--- src/rtl/uart_tx_arbiter_pkg.sv ---
// arb_defs: shared state encoding and limits for the UART transmitter arbiter.
package arb_defs;

    localparam int NREQ_MAX    = 4;
    localparam int TIMEOUT_DEF = 65535;
    localparam int PTR_W       = $clog2(NREQ_MAX);

    typedef enum logic [2:0] {
        IDLE,
        SEND,
        WAIT_HI,
        WAIT_LO,
        DONE
    } arb_state_e;

endpackage

--- src/rtl/uart_tx_arbiter_rr_picker.sv ---
// rr_picker: combinational round-robin select, first set req bit at or above ptr, wrapping.
module rr_picker
    import arb_defs::*;
#(
    parameter int NREQ = 2
) (
    input  logic [NREQ-1:0]  req,
    input  logic [PTR_W-1:0] ptr,
    output logic [NREQ-1:0]  pick
);

    int   pos;
    logic found;

    // Wrap by compare so non power-of-2 NREQ never aliases onto a missing requester.
    always_comb begin
        pick  = '0;
        found = 1'b0;
        pos   = 0;
        for (int k = 0; k < NREQ; k++) begin
            pos = int'(ptr) + k;
            if (pos >= NREQ)
                pos = pos - NREQ;
            for (int i = 0; i < NREQ; i++) begin
                if (!found && req[i] && pos == i) begin
                    pick[i] = 1'b1;
                    found   = 1'b1;
                end
            end
        end
    end

endmodule

--- src/rtl/uart_tx_arbiter.sv ---
// uart_tx_arbiter: frame-atomic round-robin sharing of one RS232 transmitter between NREQ requesters.
// Optional ARB_TIMEOUT_EN: a frame whose owner stalls TIMEOUT cycles in SEND is aborted and released.
module uart_tx_arbiter
    import arb_defs::*;
#(
    parameter int NREQ    = 2,
    parameter int TIMEOUT = TIMEOUT_DEF
) (
    input  logic              clk,
    input  logic              rst,
    input  logic [NREQ-1:0]   req,
    input  logic [NREQ-1:0]   bvalid,
    input  logic [NREQ*8-1:0] bdata,
    input  logic [NREQ-1:0]   blast,
    output logic [NREQ-1:0]   back,
    output logic [NREQ-1:0]   gnt,
    output logic [7:0]        txdw,
    output logic              txena,
    input  logic              txbusy,
    output logic              abort
);

    if (NREQ < 2 || NREQ > NREQ_MAX || TIMEOUT < 1) begin : g_cfg_check
        $error("uart_tx_arbiter: NREQ must be 2..4 and TIMEOUT >= 1");
    end

    arb_state_e       state_q, state_d;
    logic [NREQ-1:0]  gnt_q, gnt_d, back_q, back_d, pick;
    logic [7:0]       txdw_q, txdw_d, sel_data;
    logic             txena_q, txena_d, last_q, last_d;
    logic [PTR_W-1:0] rr_q, rr_d, owner, rr_next;
    logic             sel_valid, sel_last, accept;

`ifdef ARB_TIMEOUT_EN
    localparam int TW = $clog2(TIMEOUT + 1);
    logic [TW-1:0] timer_q, timer_d;
    logic          abort_q, abort_d;
`endif

    rr_picker #(.NREQ(NREQ)) u_pick (
        .req  (req),
        .ptr  (rr_q),
        .pick (pick)
    );

    // Byte-lane mux driven by the registered one-hot owner.
    always_comb begin
        sel_valid = 1'b0;
        sel_last  = 1'b0;
        sel_data  = '0;
        owner     = '0;
        for (int i = 0; i < NREQ; i++) begin
            if (gnt_q[i]) begin
                sel_valid = bvalid[i];
                sel_last  = blast[i];
                sel_data  = bdata[8*i +: 8];
                owner     = PTR_W'(i);
            end
        end
    end

    assign accept  = sel_valid && !txbusy;
    assign rr_next = (int'(owner) + 1 >= NREQ) ? '0 : owner + PTR_W'(1);

    always_comb begin
        state_d = state_q;
        gnt_d   = gnt_q;
        rr_d    = rr_q;
        last_d  = last_q;
        txdw_d  = txdw_q;
        txena_d = 1'b0;
        back_d  = '0;
`ifdef ARB_TIMEOUT_EN
        timer_d = timer_q;
        abort_d = 1'b0;
`endif
        case (state_q)
            IDLE: begin
                if (|req) begin
                    gnt_d   = pick;
                    state_d = SEND;
                end
            end
            SEND: begin
                if (accept) begin
                    txdw_d  = sel_data;
                    txena_d = 1'b1;
                    back_d  = gnt_q;
                    last_d  = sel_last;
                    state_d = WAIT_HI;
                end
`ifdef ARB_TIMEOUT_EN
                if (accept)
                    timer_d = '0;
                else if (timer_q == TW'(TIMEOUT - 1)) begin
                    abort_d = 1'b1;
                    timer_d = '0;
                    state_d = DONE;
                end else
                    timer_d = timer_q + TW'(1);
`endif
            end
            WAIT_HI: if (txbusy) state_d = WAIT_LO;
            WAIT_LO: if (!txbusy) state_d = last_q ? DONE : SEND;
            DONE: begin
                gnt_d   = '0;
                rr_d    = rr_next;
                state_d = IDLE;
`ifdef ARB_TIMEOUT_EN
                timer_d = '0;
`endif
            end
            default: state_d = IDLE;
        endcase
    end

    always_ff @(posedge clk or negedge rst) begin
        if (!rst) begin
            state_q <= IDLE;
            gnt_q   <= '0;
            back_q  <= '0;
            rr_q    <= '0;
            last_q  <= 1'b0;
            txdw_q  <= 8'h00;
            txena_q <= 1'b0;
`ifdef ARB_TIMEOUT_EN
            timer_q <= '0;
            abort_q <= 1'b0;
`endif
        end else begin
            state_q <= state_d;
            gnt_q   <= gnt_d;
            back_q  <= back_d;
            rr_q    <= rr_d;
            last_q  <= last_d;
            txdw_q  <= txdw_d;
            txena_q <= txena_d;
`ifdef ARB_TIMEOUT_EN
            timer_q <= timer_d;
            abort_q <= abort_d;
`endif
        end
    end

    assign gnt   = gnt_q;
    assign back  = back_q;
    assign txdw  = txdw_q;
    assign txena = txena_q;
`ifdef ARB_TIMEOUT_EN
    assign abort = abort_q;
`else
    assign abort = 1'b0;
`endif

endmodule

--- config.mk ---
export PLATFORM = ihp-sg13g2
export DESIGN_NAME = uart_tx_arbiter
export DESIGN_NICKNAME = d
export VERILOG_FILES = /design/src/rtl/uart_tx_arbiter_pkg.sv /design/src/rtl/uart_tx_arbiter_rr_picker.sv /design/src/rtl/uart_tx_arbiter.sv
export SDC_FILE = /design/constraint.sdc
export NUM_CORES = 1
export LEC_CHECK = 0
export BUFFER_PORTS_ARGS = -buffer_cell sg13g2_buf_2
export CORE_AREA = 20 20 83 86
export CTS_CLUSTER_DIAMETER = 60
export CTS_CLUSTER_SIZE = 7
export DETAILED_ROUTE_END_ITERATION = 10
export DIE_AREA = 0 0 103 106
export PLACE_DENSITY = 0.65
export RECOVER_POWER = 50
export SLEW_MARGIN = 20
export SYNTH_ARGS = -nofsm -noshare
export SYNTH_HDL_FRONTEND = slang
export SYNTH_HIERARCHICAL = 1
export SYNTH_SLANG_ARGS = --single-unit
--- constraint.sdc ---
create_clock -name clk -period 3.3 [get_ports clk]
set_clock_uncertainty 0.05 [all_clocks]
set_input_delay 0.66 -clock clk [delete_from_list [all_inputs] [get_ports clk]]
set_output_delay 0.66 -clock clk [all_outputs]
set_load 0.02 [all_outputs]
==> reports/metrics.cfg, run 1 <==
[global_route]
track_usage_pct=4.36
grt.busiest_layer=Metal2
gr-usage-metal4_pct=0
grtUsagemetal2_pct=12.0
overflow=0
antenna_found_initial=0
grt_pass1_wl_um=5000
grt_pass1_vias=757
use_metal3_pct=6.29
grt_max_degree=9

[critical_path]
cpPeakStageDelay_ps=260
critPathArrivalTime_ps=1590
cp_top_family=simple AND/OR/NAND/NOR gates
critPathKind=input pin to flip-flop
rr_worst_depth=6
path_max_fanout=8
cp_common_cell=buf_1
start_kind=input pin
worstPathRequired_ps=3320
reg2reg_from=gnt[1]
worstPathBufferInverterCount=2
cp-startpoint=txbusy
cp_slowest_cell=nor4_2
crit_chain=buf_1 -> nand2b_1 -> nor4_2 -> buf_1 -> mux2_1
cp.depth=5
worstSetupEndpointType=flip-flop

[pwr]
comb_power_share_pct=30.5
p_switching_mw=0.206
power_density_nw_per_um2=388
leakage_nw=123
p_int_mw=0.550
switching_share_pct=27.3
vdd_drop_max_mv=2.24
p_clk_share_pct=10.7
p_seq_share_pct=58.8

[detailed_routing]
wl_um=3270
drt_iter0_drc=31
first_pass_iters=4
vias=693
routedWlPerCell_um=25.2
via_per_inst=5.33
drc=0
ant_nets=0

[synthesis]
synth_seq_cells=18
synth_warnings=4
syn_area_um2=1580
postSynthCellCount=83
ys_types=20
yosysSeqAreaShare_pct=55.8
syn-mean-instance-area_um2=19.0

[placed_design]
gp_congestion=0.544
hpwl_um=2650
portBuffers=37
pre_cts_slack_ps=1570
dpl.cell_count=123

[timing]
hold_viol=0
clock.fmax_mhz=637
finalMaxSlewViolations=0
rsz0062_at_grt=no
setup_tns_ps=0
setup-violations-final=0
fin_ws_ps=1730
period_needed_ps=1570
slew_headroom_pct=88.8
worst_slew_pin_slew_ps=281
period_share_pct=47.6
drv_fanout=0

[layout]
nFillCells=223
final_cell_mix=buf_2, dfrbpq_1, inv_1, a22oi_1, mux2_1
drive_gt1_share_pct=31.5
syn_to_final_growth_pct=23.4
fin_nets=155
final_common_cell=buf_2
antenna_cells=0
finalNonFillerCells=130

[clock_network]
clock_path_buffers=2
cts_setup_buffers=0
hold_buffers=0
cts_resized=0
clock_sinks=18
clock_latency_ps=190
clk_pin_slew_ps=60
cts_root_buffer=buf_2
htree_num_levels=2
cts_buffers=5
cts_tree=done

[run]
max_cap_violations=0

[floorplan]
tap_cells=0
start_util_pct=41.9
core_um2=3770
die_h_um=106
row_count=16
dieArea_um2=10900
io_pins=39
die_w_um=103

[hold_path]
hold_path.class=flip-flop to flip-flop
hold_path_depth=2
hold_path_startpoint=rr_q[0]

[outcome]
status=complete, no violations

[synth_stat cells (all sizes together)]
cell	count	area (µm²)
a21oi	3	27.2
nand2	4	29.0
tielo	1	7.26
dfrbpq	18	882
buf	4	61.7
mux2	10	181
or3	1	12.7
or2	1	9.07
and3	1	12.7
nor3	1	9.07
nand2b	3	32.7
and2	4	36.3
a22oi	12	130
o21ai	4	36.3
nor2b	1	12.7
nor4	1	21.8
inv	13	70.8
nor2	1	7.26
[state kept, by name (all words and copies together), names as in the netlist]
name     flops
txdw         8
state_q      3
back         2
gnt          2
last_q       1
rr_q         1
txena        1
[worst register-to-register path: stages (launching register included)]
cell and delay, ps:
dfrbpq_1 240, buf_1 140, nor2b_2 90, a22oi_1 120
nor4_2 280, buf_1 260, mux2_1 200
[cells by family after synthesis]
logic type	Yosys count	synth area share, %
AO/OA/AOI/OAI	19	12.3
flip-flops	18	55.8
AND/OR/NAND/NOR	18	11.6
buffers and inverters	17	8.38
multiplexers	10	11.5
other	1	0.459
[final cells by class]
| class | count | area, µm² | area share [%] |
|---|---|---|---|
| Clock inverter | 2 | 10.9 | 0.558 |
| Sequential cell | 18 | 882 | 45.2 |
| Clock buffer | 5 | 45.4 | 2.33 |
| Tie cell | 2 | 14.5 | 0.744 |
| Timing Repair Buffer | 43 | 374 | 19.2 |
| Inverter | 13 | 70.8 | 3.63 |
| Multi-Input combinational cell | 47 | 553 | 28.4 |
[path summary, 6_finish.rpt]
path / slack (ps) / endpoint
worst max-delay path: 1730 / txdw[4]
min in group asynchronous: 670 / txdw[5]
worst min register to register: 270 / rr_q[0]
worst max register to register: 1800 / txdw[4]
worst min-delay path: 270 / rr_q[0]
max in group asynchronous: 2230 / state_q[2]
[routing by layer]
| layer | vias up | routed length, µm | share of wire [%] |
|---|---|---|---|
| Metal1 | 387 | - | - |
| Metal3 | 4 | 1310 | 40 |
| Metal5 | - | 0 | 0 |
| Metal2 | 302 | 1950 | 60 |
| Metal4 | 0 | 10 | 0.31 |
[per-stage QoR]
stage	total power [mW]	utilization [%]	area, µm²	hold slack (ps)
after floorplan	0.608	-	1590	217
final	0.756	51.7	1950	266
after detailed placement	0.685	50.5	1910	246
after global placement	0.678	50.5	1910	237
after global routing	0.802	51.7	1950	285
after CTS	0.765	52.0	1960	263
[power by group through the flow]
stage	logic (mW)	clock network, mW	registers, mW
3_3_place_gp	0.229	0	0.449
2_1_floorplan	0.134	0	0.473
6_report	0.231	0.0809	0.444
3_5_place_dp	0.234	0	0.451
4_1_cts	0.235	0.0845	0.446
5_1_grt	0.256	0.0944	0.452
Power figures use the tool's default switching activity.
==> run 2, diff against run 1 <==
- clock period: 3.3 -> 1.46 ns (I/O delays scaled with it)
==> run 2 against run 1 <==
Against the previous run:
- cell count is 0.77% higher
- register-to-register slack worse by 1600 ps
- routed wire length is 3.4% lower
==> reports/metrics.cfg, run 2 (synthesis results as in run 1) <==
[clock_network]
cts_tree=done  ; unchanged
cts_buffers=5  ; unchanged
clock_path_buffers=2  ; unchanged
hold_buffers=0  ; unchanged
htree_num_levels=2  ; unchanged
cts_root_buffer=buf_2  ; unchanged
cts_resized=0  ; unchanged
clock_sinks=18  ; unchanged
clock_latency_ps=180  ; was 190 ps
cts_setup_buffers=0  ; unchanged
clk_pin_slew_ps=60  ; about the same

[critical_path]
worstPathRequired_ps=1480  ; was 3320 ps
path_max_fanout=8  ; unchanged
crit_chain=nor2b_2 -> a22oi_1 -> nor4_2 -> buf_1 -> mux2_1  ; was buf_1 -> nand2b_1 -> nor4_2 -> buf_1 -> mux2_1
start_kind=flip-flop  ; was input pin
cp_top_family=simple AND/OR/NAND/NOR gates  ; unchanged
critPathArrivalTime_ps=1300  ; was 1590 ps
cpPeakStageDelay_ps=220  ; was 260 ps
cp_slowest_cell=dfrbpq_1  ; was nor4_2
ff2ff_setup_slack_ps=170  ; was 1800 ps
worstPathBufferInverterCount=1  ; was 2
critPathKind=flip-flop to flip-flop  ; was input pin to flip-flop
worstSetupEndpointType=flip-flop  ; unchanged

[timing]
drv_fanout=0  ; unchanged
slew_headroom_pct=90.8  ; was 88.8%
period_share_pct=88.0
hold_viol=0  ; unchanged
period_needed_ps=1290
setup_tns_ps=0  ; unchanged
rsz0062_at_grt=no  ; unchanged
finalMaxSlewViolations=0  ; unchanged
hold_ws_ps=258  ; was 266 ps
setup-violations-final=0  ; unchanged
worst_slew_pin_slew_ps=230  ; was 281 ps
clock.fmax_mhz=778

[placed_design]
portBuffers=37  ; unchanged
gp_congestion=0.544  ; about the same
dpl.cell_count=124  ; was 123
hpwl_um=2660  ; was 2650 µm

[detailed_routing]
routedWlPerCell_um=24.1  ; was 25.2 µm
wl_metal2_um=1880  ; was 1950 µm
ant_nets=0  ; unchanged
wl_metal4_um=2  ; was 10 µm
via_per_inst=5.16  ; was 5.33
top_layer_used=Metal4  ; unchanged
wl_um=3160  ; was 3270 µm
vias=676  ; was 693
drc=0  ; unchanged
dr_wl_metal3_um=1280  ; was 1310 µm
drt_iter0_drc=21  ; was 31
first_pass_iters=3  ; was 4

[layout]
largest_reg_flops=8  ; unchanged
post-route-util_pct=51.9  ; was 51.7%
nFillCells=215  ; was 223
syn_to_final_growth_pct=23.9  ; was 23.4%
final_cell_mix=buf_2, dfrbpq_1, inv_1, buf_1, a22oi_1  ; was buf_2, dfrbpq_1, inv_1, a22oi_1, mux2_1
antenna_cells=0  ; unchanged
finalNonFillerCells=131  ; was 130
drive_gt1_share_pct=29.8  ; was 31.5%
fin_nets=156  ; was 155
final_common_cell=buf_2  ; unchanged

[global_route]
grt_pass1_wl_um=4830  ; was 5000 µm
grt_max_degree=9  ; unchanged
track_usage_pct=4.13  ; was 4.36%
antenna_found_initial=0  ; unchanged
overflow=0  ; unchanged
grt_pass1_vias=732  ; was 757

[floorplan]
io_pins=39  ; unchanged
die_h_um=106  ; unchanged
row_count=16  ; unchanged
dieArea_um2=10900  ; unchanged
core_um2=3770  ; unchanged
die_w_um=103  ; unchanged
start_util_pct=41.9  ; unchanged
tap_cells=0  ; unchanged

[outcome]
status=complete, no violations  ; unchanged

[run]
max_cap_violations=0  ; unchanged

[pwr]
vdd_drop_max_mv=3.24  ; was 2.24 mV
leakage_nw=123  ; about the same
power_density_nw_per_um2=863  ; was 388 nW/µm²

[hold_path]
hold_path.class=flip-flop to flip-flop  ; unchanged

[run 2: cell count changes in the layout (fill, tap and decap cells not counted), sizes merged]
cell / change
buf: +1
[run 2: layer usage]
layer   vias up  GRT usage (%)
Metal1      390              -
Metal2      284           11.6
Metal3        2           5.79
Metal4        0              0
Metal5        -              0
[run 2: path summary, 6_finish.rpt]
check | from | to | depth (start not counted)
max in group asynchronous | rst | state_q[1] | 2
max reg2reg | gnt[0] | txdw[3] | 5
min | rr_q[0] | rr_q[0] | 2
max | gnt[0] | txdw[3] | 5
min in group asynchronous | rst | txdw[3] | 1
min reg2reg | rr_q[0] | rr_q[0] | 2
[run 2: cell type report]
| cell class | count | area [µm²] | share of cell area (%) |
|---|---|---|---|
| multi-input combinational | 47 | 559 | 28.5 |
| inverter | 13 | 70.8 | 3.61 |
| clock inverter | 2 | 10.9 | 0.556 |
| clock buffer | 5 | 45.4 | 2.32 |
| tie | 2 | 14.5 | 0.741 |
| sequential | 18 | 882 | 45.0 |
| timing repair buffer | 44 | 376 | 19.2 |
[run 2: power breakdown]
group          internal (mW)  total [mW]  switching, mW
Clock                 0.0720       0.175          0.102
Combinational          0.249       0.517          0.268
Sequential             0.918       0.999         0.0808
Total                   1.24        1.69          0.451
[run 2: worst min-delay path: cells and delay by family, from the launching register on]
| kind | cells | cell delay, ps |
|---|---|---|
| DFF | 1 | 200 |
| and+or+nand+nor | 1 | 40 |
| AOI/OAI and AO/OA | 1 | 40 |
[run 2: metrics by stage]
step	power (mW)	setup WS (ps)	instance area, µm²
5_1_grt	1.78	59.7	1960
2_1_floorplan	1.37	215	1590
4_1_cts	1.72	169	1970
3_3_place_gp	1.53	266	1910
3_5_place_dp	1.55	187	1910
6_report	1.69	175	1960
==> run 3, diff against run 2 <==
- ABC_AREA: unset -> 1
- PLACE_DENSITY: 0.65 -> 0.66
==> run 3 against run 2 <==
Against the previous run:
- non-clock buffer count down 1
- highest routed layer unchanged
- global-route usage up 0.39 points
- via count up 19%
==> reports/metrics.cfg, run 3 <==
[floorplan]
start_util_pct=42.9  ; was 41.9%
dieArea_um2=10900  ; unchanged
row_count=16  ; unchanged
die_w_um=103  ; unchanged
io_pins=39  ; unchanged
tap_cells=0  ; unchanged
core_um2=3770  ; unchanged
die_h_um=106  ; unchanged

[timing]
setup-violations-final=0  ; unchanged
finalMaxSlewViolations=0  ; unchanged
clock.fmax_mhz=915  ; was 778 MHz
setup_tns_ps=0  ; unchanged
hold_viol=0  ; unchanged
period_needed_ps=1090  ; was 1290 ps
period_share_pct=74.9  ; was 88.0%
fin_ws_ps=367  ; was 175 ps
drv_fanout=0  ; unchanged
worst_slew_pin_slew_ps=180  ; was 230 ps
hold_ws_ps=246  ; was 258 ps
rsz0062_at_grt=no  ; unchanged
slew_headroom_pct=92.8  ; was 90.8%

[layout]
multi_input_area_um2=617  ; was 559 µm²
postLayoutCellArea_um2=2010  ; was 1960 µm²
antenna_cells=0  ; unchanged
post-route-util_pct=53.2  ; was 51.9%
fin_nets=177  ; was 156
drive_gt1_share_pct=28.3  ; was 29.8%
final_common_cell=buf_2  ; unchanged
final_cell_mix=buf_2, nand2_1, dfrbpq_1, o21ai_1, buf_1  ; was buf_2, dfrbpq_1, inv_1, buf_1, a22oi_1
nFillCells=232  ; was 215
seqCellArea_um2=882  ; unchanged
largest_reg_flops=8  ; unchanged
syn_to_final_growth_pct=24.0  ; was 23.9%
finalNonFillerCells=152  ; was 131

[global_route]
grt_pass1_wl_um=5360  ; was 4830 µm
grt_max_degree=9  ; unchanged
track_usage_pct=4.53  ; was 4.13%
grt_pass1_vias=863  ; was 732
overflow=0  ; unchanged
antenna_found_initial=0  ; unchanged

[critical_path]
worstSetupEndpointType=flip-flop  ; unchanged
r2r_end=txdw[7]  ; was txdw[3]
start_kind=flip-flop  ; unchanged
rr_worst_depth=8  ; was 5
critPathArrivalTime_ps=1100  ; was 1300 ps
reg2reg_from=gnt[1]  ; was gnt[0]
critPathKind=flip-flop to flip-flop  ; unchanged
worstPathRequired_ps=1460  ; was 1480 ps
ff2ff_setup_slack_ps=370  ; was 170 ps
path_max_fanout=8  ; unchanged

[pwr]
power_density_nw_per_um2=818  ; was 863 nW/µm²
vdd_drop_max_mv=4.38  ; was 3.24 mV
leakage_nw=117  ; was 123 nW
report.power.total_mw=1.64  ; was 1.69 mW

[placed_design]
pre_cts_slack_ps=331  ; was 187 ps
portBuffers=37  ; unchanged
dpl.cell_count=145  ; was 124
hpwl_um=2760  ; was 2660 µm
post_dp_cell_area_um2=1960  ; was 1910 µm²
gp_congestion=0.532  ; was 0.544

[hold_path]
hold_path_depth=2  ; unchanged
hold_path_startpoint=txdw[3]  ; was rr_q[0]
hold_path.class=flip-flop to flip-flop  ; unchanged
hold-path-endpoint=txdw[3]  ; was rr_q[0]

[detailed_routing]
routedWlPerCell_um=22.0  ; was 24.1 µm
first_pass_iters=4  ; was 3
via_per_inst=5.30  ; was 5.16
vias=805  ; was 676
ant_nets=0  ; unchanged
drt_iter0_drc=38  ; was 21
dr_wl_metal3_um=1480  ; was 1280 µm
wl_um=3350  ; was 3160 µm
wl_metal2_um=1840  ; was 1880 µm
wl_metal4_um=25  ; was 2 µm
drc=0  ; unchanged

[synthesis]
yosysMostFrequentCell=nand2_1  ; was dfrbpq_1
yosysSeqAreaShare_pct=54.5  ; was 55.8%
synth_warnings=4  ; unchanged
syn_area_um2=1620  ; was 1580 µm²
ys.flop_type=dfrbpq_1  ; unchanged
netlist_top_cells_area=dfrbpq_1, nand2_1, o21ai_1  ; was dfrbpq_1, mux2_1, a22oi_1
syn-mean-instance-area_um2=15.4  ; was 19.0 µm²
postSynthCellCount=105  ; was 83
synth_seq_cells=18  ; unchanged
synthTopCellsByCount=nand2_1, dfrbpq_1, o21ai_1  ; was dfrbpq_1, inv_1, a22oi_1
ys_types=20  ; unchanged
synth_top_cell_area_share_pct=54.5  ; was 55.8%
yosys.area.top_type=dfrbpq_1  ; unchanged

[clock_network]
clock_sinks=18  ; unchanged
clock_path_buffers=2  ; unchanged
cts_root_buffer=buf_2  ; unchanged
cts_setup_buffers=0  ; unchanged
clock_latency_ps=180  ; about the same
cts_resized=0  ; unchanged
htree_num_levels=2  ; unchanged
cts_buffers=5  ; unchanged
clk_pin_slew_ps=50  ; was 60 ps
hold_buffers=0  ; unchanged
cts_tree=done  ; unchanged

[run]
max_cap_violations=0  ; unchanged

[outcome]
status=complete, no violations  ; unchanged

[run 3: where the power goes]
group | switching, mW | internal [mW]
Combinational | 0.311 | 0.202
Clock | 0.106 | 0.0721
Sequential | 0.0733 | 0.876
Total | 0.490 | 1.15
[run 3: final cells by class]
type,count,share of cell area (%)
clock buffer,5,2.26
clock inverter,2,0.542
inverter,11,3.44
multi-input combinational,71,30.7
sequential,18,43.9
tie,2,0.723
timing repair buffer,43,18.4
[run 3: kinds of logic after synthesis]
group           count (synthesis)  share of synthesized area, %
compound gates                 22                          13.3
buf+inv                        15                          6.95
other cells                     1                         0.449
flops                          18                          54.5
simple gates                   49                          24.8
[run 3: metal layers]
layer | part of all wire (%) | vias up | global-route usage [%]
Metal5 | 0 | - | 0
Metal4 | 0.75 | 0 | 0
Metal3 | 44 | 7 | 7.21
Metal1 | - | 450 | -
Metal2 | 55 | 348 | 11.5
[run 3: worst max-delay path: stages (launching register included)]
cell and delay (ps):
dfrbpq_1 250, inv_2 60, nand3_1 70, nand2_1 60
nand2_2 50, inv_1 40, nand2_2 90, buf_1 160
o21ai_1 120
[run 3: how the worst max path moves through the flow]
stage	start	slack, ps	end
after floorplan	bvalid[0]	570	last_q
after global placement	bvalid[0]	360	txdw[2]
after detailed placement	bvalid[0]	330	txdw[7]
after CTS	gnt[1]	360	txdw[7]
after global routing	state_q[0]	250	txdw[7]
final	gnt[1]	370	txdw[7]
